<file path="src/rtl/addr_sequencer_v2.sv">
// FM-buffer address sequencer for route/concat and nearest-upsample layers.
// Emits one read address per element and the matching write address RD_LAT cycles later.
module addr_sequencer_v2 #(
    parameter int W_SIZE      = 9,
    parameter int W_CHANNEL   = 10,
    parameter int AW          = 17,
    parameter int MAX_UP_LOG2 = 2,
    parameter int RD_LAT      = 1
) (
    input  logic                 clk,
    input  logic                 rstn,
    input  logic [W_SIZE-1:0]    q_width,
    input  logic [W_SIZE-1:0]    q_height,
    input  logic [W_CHANNEL-1:0] q_channel,
    input  logic [W_CHANNEL-1:0] q_channel_out,
    input  logic [W_CHANNEL-1:0] q_chn_offset,
    input  logic [AW-1:0]        q_rd_base,
    input  logic [AW-1:0]        q_wr_base,
    input  logic                 q_as_mode,
    input  logic [1:0]           q_up_log2,
    input  logic                 q_start,
    input  logic                 q_abort,
    input  logic                 as_rd_rdy,
    output logic                 as_rd_vld,
    output logic [AW-1:0]        as_rd_addr,
    output logic                 as_wr_vld,
    output logic [AW-1:0]        as_wr_addr,
    output logic                 busy,
    output logic                 done
);
    localparam int WD = W_SIZE + MAX_UP_LOG2;

    typedef enum logic [1:0] {IDLE, RUN, DRAIN, EMPTY} state_t;
    state_t state, state_nxt;

    // Handshake: a read beat transfers when as_rd_vld & as_rd_rdy; writes are never stalled.
    logic [W_CHANNEL-1:0] c_last, chn;
    logic [WD-1:0]        wo_last, ho_last, mask, col, row;
    logic [AW-1:0]        c_step, co_step;
    logic [AW-1:0]        rd_row, rd_pix, wr_pix, wr_addr;
    logic [1:0]           s_start;
    logic                 zero_dim, start_ok, accept, last_beat, wr_done;

    logic [RD_LAT-1:0]         dl_vld, dl_last;
    logic [RD_LAT-1:0][AW-1:0] dl_addr;

    always_comb begin
        s_start = 2'd0;
        if (q_as_mode)
            s_start = (q_up_log2 > 2'(MAX_UP_LOG2)) ? 2'(MAX_UP_LOG2) : q_up_log2;
    end

    assign zero_dim  = (q_width == '0) || (q_height == '0) || (q_channel == '0);
    assign start_ok  = (state == IDLE) && q_start && !q_abort;
    assign accept    = (state == RUN) && as_rd_rdy && !q_abort;
    assign last_beat = (chn == c_last) && (col == wo_last) && (row == ho_last);
    assign wr_done   = dl_vld[RD_LAT-1] && dl_last[RD_LAT-1];

    always_ff @(posedge clk or negedge rstn) begin
        if (!rstn) state <= IDLE;
        else       state <= state_nxt;
    end

    always_comb begin
        state_nxt = state;
        if (q_abort) begin
            state_nxt = IDLE;
        end else begin
            case (state)
                IDLE:    if (q_start) state_nxt = zero_dim ? EMPTY : RUN;
                RUN:     if (accept && last_beat) state_nxt = DRAIN;
                DRAIN:   if (wr_done) state_nxt = IDLE;
                EMPTY:   state_nxt = IDLE;
                default: state_nxt = IDLE;
            endcase
        end
    end

    always_comb begin
        as_rd_vld = (state == RUN);
        busy      = (state != IDLE);
        done      = (state == EMPTY) || ((state == DRAIN) && wr_done);
    end

    // Incremental address walk: rd_pix is the current source pixel, rd_row the current source row.
    // Leaving the last pixel of a source row lands exactly on the next source row start.
    always_ff @(posedge clk or negedge rstn) begin
        if (!rstn) begin
            c_last     <= '0;
            wo_last    <= '0;
            ho_last    <= '0;
            mask       <= '0;
            c_step     <= '0;
            co_step    <= '0;
            chn        <= '0;
            col        <= '0;
            row        <= '0;
            rd_row     <= '0;
            rd_pix     <= '0;
            as_rd_addr <= '0;
            wr_pix     <= '0;
            wr_addr    <= '0;
        end else if (start_ok) begin
            c_last     <= q_channel - 1'b1;
            wo_last    <= (WD'(q_width) << s_start) - 1'b1;
            ho_last    <= (WD'(q_height) << s_start) - 1'b1;
            mask       <= (WD'(1) << s_start) - 1'b1;
            c_step     <= AW'(q_channel);
            co_step    <= AW'(q_channel_out);
            chn        <= '0;
            col        <= '0;
            row        <= '0;
            rd_row     <= q_rd_base;
            rd_pix     <= q_rd_base;
            as_rd_addr <= q_rd_base;
            wr_pix     <= q_wr_base + AW'(q_chn_offset);
            wr_addr    <= q_wr_base + AW'(q_chn_offset);
        end else if (accept) begin
            if (chn != c_last) begin
                chn        <= chn + 1'b1;
                as_rd_addr <= as_rd_addr + 1'b1;
                wr_addr    <= wr_addr + 1'b1;
            end else begin
                chn     <= '0;
                wr_pix  <= wr_pix + co_step;
                wr_addr <= wr_pix + co_step;
                if (col != wo_last) begin
                    col <= col + 1'b1;
                    if (((col + 1'b1) & mask) == '0) begin
                        rd_pix     <= rd_pix + c_step;
                        as_rd_addr <= rd_pix + c_step;
                    end else begin
                        as_rd_addr <= rd_pix;
                    end
                end else begin
                    col <= '0;
                    row <= row + 1'b1;
                    if (((row + 1'b1) & mask) == '0) begin
                        rd_row     <= rd_pix + c_step;
                        rd_pix     <= rd_pix + c_step;
                        as_rd_addr <= rd_pix + c_step;
                    end else begin
                        rd_pix     <= rd_row;
                        as_rd_addr <= rd_row;
                    end
                end
            end
        end
    end

    always_ff @(posedge clk or negedge rstn) begin
        if (!rstn) begin
            dl_vld  <= '0;
            dl_last <= '0;
            dl_addr <= '0;
        end else if (q_abort) begin
            dl_vld  <= '0;
            dl_last <= '0;
            dl_addr <= '0;
        end else begin
            dl_vld[0]  <= accept;
            dl_last[0] <= accept && last_beat;
            dl_addr[0] <= wr_addr;
            for (int i = 1; i < RD_LAT; i++) begin
                dl_vld[i]  <= dl_vld[i-1];
                dl_last[i] <= dl_last[i-1];
                dl_addr[i] <= dl_addr[i-1];
            end
        end
    end

    assign as_wr_vld  = dl_vld[RD_LAT-1];
    assign as_wr_addr = dl_addr[RD_LAT-1];

endmodule

</file>
<file path="config.mk">
export PLATFORM = asap7
export DESIGN_NAME = addr_sequencer_v2
export DESIGN_NICKNAME = d
export VERILOG_FILES = /design/src/rtl/addr_sequencer_v2.sv
export SDC_FILE = /design/constraint.sdc
export NUM_CORES = 1
export LEC_CHECK = 0
export BUFFER_PORTS_ARGS = -buffer_cell BUFx4_ASAP7_75t_R
export CORE_MARGIN = 1.5
export CORE_UTILIZATION = 45
export CORNER = TC
export DETAILED_ROUTE_END_ITERATION = 8
export SYNTH_ARGS = -nofsm -noshare
export SYNTH_HDL_FRONTEND = slang
export SYNTH_SLANG_ARGS = --single-unit
export TNS_END_PERCENT = 1
</file>
<file path="constraint.sdc">
# times in ps, capacitances in fF
create_clock -name clk -period 490 [get_ports clk]
set_clock_uncertainty 20 [all_clocks]
set_input_delay 0 -clock clk [delete_from_list [all_inputs] [get_ports clk]]
set_output_delay 0 -clock clk [all_outputs]
set_load 2 [all_outputs]
</file>
# Yosys cells after proc, flatten, opt, wreduce, memory -nomap -nowiden
# Index checks and enable logic that the tools add are counted.
dict set report op_classes {
  order_cmp 1
  n_shift 3
  n_reduce_logical 24
  muxes 41
  bitwise 2
  addsub 12
  eq_ne 13
}
# op count
set op_table {}
lappend op_table {{17-bit 2-to-1 mux} 20}
lappend op_table {{11-bit 2-to-1 mux} 8}
lappend op_table {{17-bit by 10-bit adder with 17-bit output} 3}
lappend op_table {{17-bit by 1-bit adder with 17-bit output (second input constant)} 2}
lappend op_table {{11-bit by 1-bit subtractor with 11-bit output (second input constant)} 3}
lappend op_table {{10-bit 2-to-1 mux} 3}
lappend op_table {{11-bit by 1-bit adder with 11-bit output (second input constant)} 2}
lappend op_table {{11-bit bitwise AND} 2}
lappend op_table {{11-bit equality test} 2}
lappend op_table {{11-bit zero test} 2}
lappend op_table {{9-bit by 2-bit left shift with 11-bit output} 2}
lappend op_table {{9-bit zero test} 2}
lappend op_table {{2-bit 2-to-1 mux} 7}
lappend op_table {{11-bit != test} 1}
lappend op_table {{1-bit by 2-bit left shift with 11-bit output (first input constant)} 1}
lappend op_table {{10-bit by 1-bit adder with 10-bit output (second input constant)} 1}
lappend op_table {{10-bit equality test} 1}
lappend op_table {{10-bit zero test} 1}
lappend op_table {{10-bit != test} 1}
lappend op_table {{10-bit by 1-bit subtractor with 10-bit output (second input constant)} 1}
lappend op_table {{1-bit logical AND} 9}
lappend op_table {{2-bit case mux with 4 select lines} 1}
lappend op_table {{3-bit != test (second input constant)} 2}
lappend op_table {{3-bit AND reduction} 2}
lappend op_table {{other kinds (11)} 17}
dict set report word_totals {
  output_inout_bits 38
  elab_cells 114
  inputBits 90
  regBits 201
}

# Depth between registers and ports, before layout
# Gate-level depths: netlist of the first run.
dict set report depth {
  ltp_word 8
  depth_mapped 16
  depth_no_buf 16
}

# Worst setup path after synthesis of the first run
# OpenSTA, ideal clock, no wires.
dict set report synth_timing {
  kind {reg-to-reg}
  from {register co_step[0]}
  to {register wr_addr[11]}
  path_buffers 0
  stages_incl_launch_ff 11
  setup_time_ps 8.5
  required_time_ps 461.5
  t_arrival_ps 406.8
  slack_ps 54.7
  synth_period_minus_slack_ps 435.3
  path_cell_list {DFFASRHQNx1 NOR2x1 FAx1 MAJx2 MAJx2 OA211x2 AOI211x1 NOR2x1 OA211x2 OR3x1 OA211x2}
}
dict set report synth_between {
  elab_chain_len 4
}
# element line
set synth_lines {}
lappend synth_lines {{start, declared} 39} ;# logic [AW-1:0] c_step, co_step;
lappend synth_lines {{start signal, assigned} 109} ;# co_step <= AW'(q_channel_out);
lappend synth_lines {{17-bit by 10-bit adder with 17-bit output} 126} ;# wr_addr <= wr_pix + co_step;
lappend synth_lines {{17-bit 2-to-1 mux} 119} ;# if (chn != c_last) begin
lappend synth_lines {{17-bit 2-to-1 mux} 118} ;# end else if (accept) begin
lappend synth_lines {{17-bit 2-to-1 mux} 103} ;# end else if (start_ok) begin
lappend synth_lines {{end signal, assigned} 117} ;# wr_addr <= q_wr_base + AW'(q_chn_offset);
lappend synth_lines {{end signal, assigned} 122} ;# wr_addr <= wr_addr + 1'b1;
lappend synth_lines {{end signal, assigned} 126}
lappend synth_lines {{end, declared} 40} ;# logic [AW-1:0] rd_row, rd_pix, wr_pix, wr_addr;
# No other way between the ends. The select of a mux whose other input is x is not followed.
# A chain may end at the register's enable or synchronous reset.

# Worst setup path in the final report of the first run
dict set report layout_timing {
  from {register chn[3]}
  to {register as_rd_addr[5]}
}
dict set report layout_between {
  elab_chain_len 4
}
# element line
set layout_lines {}
lappend layout_lines {{start, declared} 37} ;# logic [W_CHANNEL-1:0] c_last, chn;
lappend layout_lines {{start signal, assigned} 120} ;# chn <= chn + 1'b1;
lappend layout_lines {{10-bit != test} 119}
lappend layout_lines {{17-bit 2-to-1 mux} 119}
lappend layout_lines {{17-bit 2-to-1 mux} 118}
lappend layout_lines {{17-bit 2-to-1 mux} 103}
lappend layout_lines {{end signal, assigned} 115} ;# as_rd_addr <= q_rd_base;
lappend layout_lines {{end signal, assigned} 121} ;# as_rd_addr <= as_rd_addr + 1'b1;
lappend layout_lines {{end signal, assigned} 131} ;# as_rd_addr <= rd_pix + c_step;
lappend layout_lines {{end, declared} 25} ;# output logic [AW-1:0] as_rd_addr,
# No other way between the ends. The select of a mux whose other input is x is not followed.

==> results of run 1 <==
==> kinds of logic after synthesis <==
logic type	Yosys count	synth area share, %
adders and majority gates	24	1.74
other	1	0.0212
buffers and inverters	211	6.00
DFF	192	35.3
AOI/OAI and AO/OA	474	27.1
xor gates and xnor gates	115	8.95
and+or+nand+nor	476	20.9
==> routing by layer <==
layer	global-route usage [%]	vias to the layer above
M1	-	6257
M2	24.3	9602
M3	24.1	866
M4	2.50	103
M5	2.27	0
M6	0	0
M7	0	-
==> per-stage QoR <==
step                      worst slack, ps  utilization (%)  total power [W]  std cells
after floorplan                      54.7                -          0.00151       1684
after global placement               45.3             50.8          0.00168       1916
after detailed placement             42.8             50.8          0.00168       1916
after CTS                            34.9             57.4          0.00223       2246
after global routing                 21.2             57.4          0.00230       2246
final                                27.8             57.4          0.00223       2246
==> path summary, 6_finish.rpt <==
path | start | to | cells after the start
setup / recovery | chn[3] | as_rd_addr[5] | 8
hold / removal | q_rd_base[9] | rd_row[9] | 7
setup reg to reg | chn[3] | as_rd_addr[5] | 8
hold reg to reg | rd_row[4] | rd_row[4] | 1
max in group asynchronous | rstn | rd_row[5] | 7
min in group asynchronous | rstn | wr_addr[14] | 7
==> power by group <==
| part | switching (W) | internal, W |
|---|---|---|
| sequential | 0.000152 | 0.000555 |
| combinational | 0.000454 | 0.000582 |
| clock | 0.000219 | 0.000265 |
==> area by class of cell <==
class | instances | area (sq um) | area share, %
flip-flops and latches | 192 | 72.8 | 28.1
well taps | 156 | 4.55 | 1.76
multi-input cells | 1089 | 121 | 46.7
clock inverters | 13 | 2.32 | 0.896
clock buffers | 19 | 5.69 | 2.20
repair buffers | 467 | 38.9 | 15.0
inverters | 118 | 5.16 | 2.00
tie cells | 192 | 8.40 | 3.25
==> sequential cells by signal (all words and copies together) (netlist names) <==
register and flops:
as_wr_vld 1, wo_last 11, ho_last 11, as_wr_addr 17
c_last 10, rd_row 17, chn 10, wr_addr 17
co_step 10, wr_pix 17, mask 2, col 11
rd_pix 17, state 2, row 11, dl_last 1
c_step 10, as_rd_addr 17
==> critical path, stage by stage (launching register included) <==
cell	delay [ps]
DFFASRHQNx1	79
XOR2x2	41
AO221x1	32
OR4x1	55
BUFx6f	35
AND2x2	58
OA211x2	42
OAI21x1	12
OA211x2	31
==> placed cells by master, fill, tap and decap left out, types with 16 or more instances in the layout <==
cell type	netlist	final
AO32x1	31	31
BUFx16f	0	16
BUFx3	1	35
OR4x1	30	30
XNOR2x2	75	75
BUFx2	86	297
AO21x1	117	117
AND2x2	60	60
INVx1	118	118
NOR2x1	75	75
OAI21x1	37	37
TIEHIx1	1	192
OA21x2	93	93
XOR2x2	40	40
BUFx4	0	126
OR2x2	47	47
OR3x1	76	76
DFFASRHQNx1	192	192
AO221x1	18	18
MAJx2	18	18
AND3x1	72	72
NAND2x1	85	85
AOI21x1	49	49
OA211x2	51	51
==> results.json, run 1 <==
{
  "final.setup.tns_ps": 0,
  "start_util_pct": 45.7,
  "core_sq_um": 450,
  "cts_tree": "built",
  "diodes": 0,
  "drv_slew": 0,
  "synthFlopType": "DFFASRHQNx1",
  "cp.required_ps": 533,
  "gp_congestion": 0.592,
  "wl_m3_microns": 2880,
  "setup_viol": 0,
  "area_growth_pct": 25.5,
  "path_clk_slew_ps": 16,
  "status": "finished, final reports clean",
  "rows": 78,
  "root_buffer": "BUFx8",
  "clock-sinks": 192,
  "synth.most_common_cell": "DFFASRHQNx1",
  "synth_warnings": 1,
  "fin_nets": 2173,
  "clk_path_buf_depth": 2,
  "min_period_ps": 462,
  "synth_cell_types": 42,
  "dieHeight_microns": 24.4,
  "drc": 0,
  "routed_wl_microns": 5430,
  "nFillCells": 2438,
  "wl_per_cell_microns": 2.42,
  "finalCritPeriodShare_pct": 94.3,
  "wl_m2_microns": 2010,
  "cts_hold_buf": 298,
  "vias_per_cell": 7.49,
  "htree_levels": 4,
  "dr.pass1.iters": 4,
  "pin_count": 128,
  "drtIter0Drc": 462,
  "fin_area_sq_um": 259,
  "synthArstFlopShare_pct": 100,
  "io_buffer_count": 127,
  "synth.largest_area_cell": "DFFASRHQNx1",
  "die_x_microns": 24.4,
  "rsz0062_at_grt": "false",
  "num_vias": 16828,
  "rrSetupSlack_ps": 28,
  "topRoutingLayerUsed": "M5",
  "p_leak_nw": 196,
  "die-area_sq_um": 595,
  "syn_avg_cell_area_sq_um": 0.138,
  "worst-setup-path-type": "reg2reg",
  "ys_seq_area_share_pct": 35.3,
  "hpwl_microns": 3870,
  "cts_buffers": 17,
  "drive_gt1_share_pct": 43.9,
  "whs_ps": 2.40,
  "power_density_mw_per_mm2": 8610,
  "yosys.area.top_type_share_pct": 35.3,
  "grt_pass1_vias": 15370,
  "min_path_type": "in2reg",
  "clk_latency_ps": 86,
  "wl_m4_microns": 420,
  "cp_data_arrival_time_ps": 505,
  "relSlewSlack_pct": 44.7,
  "max_freq_mhz": 2160,
  "tightestPinTransition_ps": 177,
  "final-hold-violation-count": 0,
  "synth.area.top_cells": "DFFASRHQNx1 (35%), XNOR2x2 (5.8%), AO21x1 (5.0%)",
  "yosys-top-cells-count": "DFFASRHQNx1 (192), INVx1 (118), AO21x1 (117)",
  "mappedNetlistArea_sq_um": 206,
  "cp-start-kind": "flop",
  "crit_fanout": 42,
  "grt.overflow.total": 0,
  "cap_violations": 0,
  "cts_setup_buffers": 0,
  "antenna_left": 0,
  "grt_max_degree": 80,
  "dpl_cell_area_sq_um": 229,
  "cp-end-kind": "flop",
  "syn_inst": 1493,
  "irDropWorstVdd_uv": 4010,
  "ys_seq_elements": 192,
  "grt_first_pass_wirelength_microns": 8290,
  "gr-usage-all-layers_pct": 11.0
}
(Power assumes the default switching activity.)
==> inputs of run 2 (changes only) <==
MAX_ROUTING_LAYER = M5   (was unset)
==> results.json, run 2 (same netlist as run 1, synthesis figures left out) <==
{
  "power_density_mw_per_mm2": 8570,
  "grt_pass1_vias": 15368,
  "critPathMaxStageDelay_ps": 78,
  "clk_path_buf_depth": 2,
  "drc": 0,
  "gr-usage-all-layers_pct": 14.4,
  "regToRegStartpoint": "rd_pix[0]",
  "dr.pass1.iters": 4,
  "root_buffer": "BUFx8",
  "nFillCells": 2457,
  "wl_per_cell_microns": 2.43,
  "path_cells": "NOR2x1 > FAx1 > MAJx2 > OA221x2 > AO221x1 > AND3x1 > OR2x2 > XNOR2x2 > OA211x2 > AOI221x1 > BUFx2",
  "final.setup.tns_ps": 0,
  "pin_count": 128,
  "worst-r2r-cell-count": 11,
  "max_freq_mhz": 2180,
  "layout_commonest_cell": "BUFx2",
  "hpwl_microns": 3860,
  "core_sq_um": 450,
  "routed_wl_microns": 5460,
  "gr-usage-m4_pct": 2.56,
  "postLayoutCoreUtil_pct": 57.2,
  "finalCritPeriodShare_pct": 93.8,
  "irDropWorstVdd_uv": 3760,
  "cts_tree": "built",
  "p_leak_nw": 196,
  "drtIter0Drc": 404,
  "cts_buffers": 17,
  "gr-usage-m3_pct": 24.1,
  "slowest_stage": "DFFASRHQNx1",
  "diodes": 0,
  "clk_latency_ps": 86,
  "relSlewSlack_pct": 28.2,
  "htree_levels": 4,
  "fin_area_sq_um": 258,
  "startpoint": "rd_pix[0]",
  "grt_first_pass_wirelength_microns": 8330,
  "rows": 78,
  "r2r-end": "rd_row[14]",
  "start_util_pct": 45.7,
  "stdcell_count": 2250,
  "whs_ps": -2.74,
  "vias_per_cell": 7.43,
  "final-hold-violation-count": 1,
  "io_buffer_count": 127,
  "failed_checks": "hold timing",
  "die_x_microns": 24.4,
  "drive_gt1_share_pct": 44.0,
  "dieHeight_microns": 24.4,
  "crit_fanout": 5,
  "path_clk_slew_ps": 16,
  "min_path_type": "in2async",
  "rsz0062_at_grt": "false",
  "wl_m4_microns": 436,
  "gp_congestion": 0.658,
  "dpl_cell_area_sq_um": 229,
  "grtUsagem2_pct": 24.7,
  "cap_violations": 0,
  "rrSetupSlack_ps": 31,
  "drv_slew": 0,
  "cp-start-kind": "flop",
  "area_growth_pct": 25.1,
  "min_period_ps": 459,
  "status": "finished, violations left",
  "cp_data_arrival_time_ps": 501,
  "num_vias": 16721,
  "cp.required_ps": 532,
  "cts_setup_buffers": 0,
  "mostFrequentLayoutCells": "BUFx2 (301), DFFASRHQNx1 (192), TIEHIx1 (192)",
  "grt_max_degree": 79,
  "place_inst": 1920,
  "busiest_layer": "M2",
  "cp-endpoint": "rd_row[14]",
  "grt.overflow.total": 0,
  "die-area_sq_um": 595,
  "wl_m3_microns": 2870,
  "setup_viol": 0,
  "wl_m2_microns": 2020,
  "worst-setup-path-type": "reg2reg",
  "antenna_left": 0,
  "clock-sinks": 192,
  "cp-end-kind": "flop",
  "fin_nets": 2177,
  "tightestPinTransition_ps": 230
}
## run 2: cell types whose count changed in the layout (fill, tap and decap cells not counted), moves of 2 or more
cell | previous run | this run
CKINVDCx6p67 | 3 | 0
INVx5 | 3 | 1
INVx6 | 4 | 0
INVx3 | 0 | 5
BUFx3 | 35 | 40
BUFx2 | 297 | 301
## run 2: metal layers
layer | up-vias | part of all wire (%)
M4 | 112 | 8.0
M1 | 6265 | -
M3 | 914 | 53
M7 | - | 0
M2 | 9430 | 37
M5 | 0 | 2.3
M6 | 0 | 0
## run 2: how the worst min path moves through the flow
| stage | startpoint | end | slack, ps | cells after the start |
|---|---|---|---|---|
| floorplan | rstn | as_rd_addr[0] | -41 | 0 |
| global placement | rstn | wr_addr[16] | 6 | 1 |
| detailed placement | rstn | wr_addr[16] | 5 | 1 |
| CTS | q_channel[3] | c_step[3] | 0.3 | 6 |
| global route | q_wr_base[3] | wr_pix[3] | 2 | 5 |
| finish | rstn | wr_addr[16] | -3 | 6 |
## run 2: area by class of cell
cell class	instances	area, sq um	area share [%]
multi-input cells	1089	121	46.9
flip-flops and latches	192	72.8	28.2
repair buffers	471	39.2	15.2
tie cells	192	8.40	3.26
clock buffers	24	6.18	2.40
inverters	118	5.16	2.00
well taps	156	4.55	1.77
clock inverters	8	0.642	0.249
## run 2: where the power goes
part / switching (W) / leakage (nW) / internal, W / total [W]
Clock: 0.000194 / 10.3 / 0.000269 / 0.000463
Sequential: 0.000150 / 33.3 / 0.000555 / 0.000705
Combinational: 0.000455 / 152 / 0.000585 / 0.00104
## run 2: through the flow
| stage | worst slack (ps) | power [W] |
|---|---|---|
| 2_1_floorplan | 54.7 | 0.00151 |
| 3_3_place_gp | 43.1 | 0.00168 |
| 3_5_place_dp | 38.5 | 0.00168 |
| 4_1_cts | 35.1 | 0.00221 |
| 5_1_grt | 20.4 | 0.00228 |
| 6_report | 30.6 | 0.00221 |
## run 2: worst max-delay path: cells and delay by family (launching register included)
kind	cells	cell delay, ps
xor gates and xnor gates	1	30
buffers and inverters	1	23
and+or+nand+nor	3	96
DFF	1	78
adders and majority gates	2	69
AOI/OAI and AO/OA	4	122
## run 2: timing repair
action | CTS | global route
hold buffers | 298 | 0
endpoints found under the setup margin | 0 | 0
hold endpoints to repair | 232 | 0
==> inputs of run 3 (changes only) <==
ABC_AREA = 1   (was unset)
GPL_ROUTABILITY_DRIVEN = 0   (was unset)
==> results.json, run 3 <==
{
  "core_sq_um": 469,
  "synth.largest_area_cell": "DFFASRHQNx1",
  "ys_seq_elements": 192,
  "mappedNetlistArea_sq_um": 212,
  "yosys-top-cells-count": "NOR2x1 (221), INVx1 (204), DFFASRHQNx1 (192)",
  "fin_area_sq_um": 263,
  "relSlewSlack_pct": 23.6,
  "pin_count": 128,
  "final.setup.tns_ps": 0,
  "cp.required_ps": 529,
  "finalCritPeriodShare_pct": 89.2,
  "area_growth_pct": 23.7,
  "status": "finished, final reports clean",
  "hpwl_microns": 3610,
  "synth.area.top_cells": "DFFASRHQNx1 (34%), NOR2x1 (9.1%), NAND2x1 (6.1%)",
  "diodes": 0,
  "drv_slew": 0,
  "root_buffer": "BUFx8",
  "rsz0062_at_grt": "false",
  "dieHeight_microns": 24.7,
  "dpl_cell_area_sq_um": 235,
  "irDropWorstVdd_uv": 4280,
  "gr-usage-all-layers_pct": 13.0,
  "die-area_sq_um": 611,
  "drc": 0,
  "final-hold-violation-count": 0,
  "mostFrequentLayoutCells": "BUFx2 (285), NOR2x1 (221), INVx1 (204)",
  "routed_wl_microns": 5080,
  "power_density_mw_per_mm2": 11400,
  "grt.overflow.total": 0,
  "grt_first_pass_wirelength_microns": 7930,
  "grt_pass1_vias": 14877,
  "drtIter0Drc": 266,
  "ys_seq_area_share_pct": 34.3,
  "tightestPinTransition_ps": 245,
  "cts_tree": "built",
  "min_period_ps": 437,
  "postLayoutCoreUtil_pct": 56.0,
  "setup_viol": 0,
  "cts_setup_buffers": 0,
  "htree_levels": 4,
  "min_path_type": "in2reg",
  "crit_fanout": 28,
  "layout_commonest_cell": "BUFx2",
  "grt_max_degree": 93,
  "fin_nets": 2308,
  "clock-sinks": 192,
  "synth.most_common_cell": "NOR2x1",
  "cts_buffers": 17,
  "die_x_microns": 24.7,
  "start_util_pct": 45.3,
  "cap_violations": 0,
  "synth_warnings": 1,
  "syn_avg_cell_area_sq_um": 0.130,
  "clk_latency_ps": 82,
  "drive_gt1_share_pct": 33.7,
  "io_buffer_count": 127,
  "synth_cell_types": 46,
  "hold_depth": 9,
  "worst-setup-path-type": "reg2reg",
  "cp-start-kind": "flop",
  "cp_data_arrival_time_ps": 477,
  "synthFlopType": "DFFASRHQNx1",
  "cp-end-kind": "flop",
  "vias_per_cell": 6.84,
  "worst-r2r-cell-count": 9,
  "dr.pass1.iters": 4,
  "max_freq_mhz": 2290,
  "yosys.area.top_type_share_pct": 34.3,
  "rows": 80,
  "antenna_left": 0,
  "wl_per_cell_microns": 2.13,
  "cts_hold_buf": 285,
  "path_clk_slew_ps": 15,
  "syn_inst": 1634,
  "num_vias": 16307,
  "p_leak_nw": 193,
  "clk_path_buf_depth": 2,
  "rrSetupSlack_ps": 53,
  "synthArstFlopShare_pct": 100
}
[run 3: changes by cell type after synthesis, sizes merged, moves of 24 or more]
cell   previous run  this run
OR3              76        26
NOR2             75       226
INV             118       209
OA21             93        55
XOR2             40        73
XNOR2            75        39
OR4              30         6
OAI21            37       106
BUF              93        66
NAND2            85       157
OA211            51         8
OR2              47         9
AOI21            49        91
[run 3: path summary, 6_finish.rpt]
path	startpoint	to
max	col[7]	row[10]
min	q_width[6]	wo_last[7]
max reg2reg	col[7]	row[10]
min reg2reg	rd_row[5]	rd_row[5]
max in group asynchronous	rstn	c_last[0]
min in group asynchronous	rstn	as_wr_addr[15]
[run 3: metrics by stage]
stage / power, W / worst slack (ps) / hold WS, ps / cells
floorplan: 0.00222 / 116 / -41.2 / 1825
global placement: 0.00244 / 64.2 / 3.03 / 2068
detailed placement: 0.00245 / 58.2 / 1.69 / 2068
CTS: 0.00299 / 55.1 / 0.652 / 2385
global route: 0.00310 / 41.6 / 3.88 / 2385
finish: 0.00298 / 52.9 / 4.73 / 2385
[run 3: power breakdown]
| group | switching (W) | internal, W |
|---|---|---|
| Combinational | 0.000823 | 0.000808 |
| Clock | 0.000201 | 0.000267 |
| Sequential | 0.000202 | 0.000683 |
| Total | 0.00123 | 0.00176 |
[run 3: critical path: stages (launching register included)]
cell         delay (ps)
DFFASRHQNx1          73
XNOR2x2              35
AND4x1               33
NAND2x1              11
NOR2x1               44
NOR2x2               44
NOR2x2               20
INVx2                55
OR4x1                58
NAND2x1              13
[run 3: metal layers]
metal,track usage (%),vias to the layer above,routed length [microns],part of all wire [%]
M6,-,0,0,0
M1,-,6264,-,-
M7,-,-,0,0
M4,1.83,94,385,7.6
M5,1.95,0,101,2.0
M2,24.9,9216,2120,42
M3,20.1,733,2460,49
[run 3: kinds of logic after synthesis]
logic type,count (synthesis),share of synthesized area (%)
and+or+nand+nor,597,26.3
buffers and inverters,275,7.09
xor gates and xnor gates,112,8.47
other,1,0.0206
AOI/OAI and AO/OA,450,23.2
DFF,192,34.3
adders and majority gates,7,0.639
[run 3: final cells by class]
cell class | count | area (sq um)
clock buffer | 21 | 5.96
tie | 192 | 8.40
clock inverter | 11 | 0.962
inverter | 209 | 9.26
tap | 160 | 4.67
sequential | 192 | 72.8
timing repair buffer | 434 | 36.1
fill | 2542 | 206
multi-input combinational | 1166 | 124
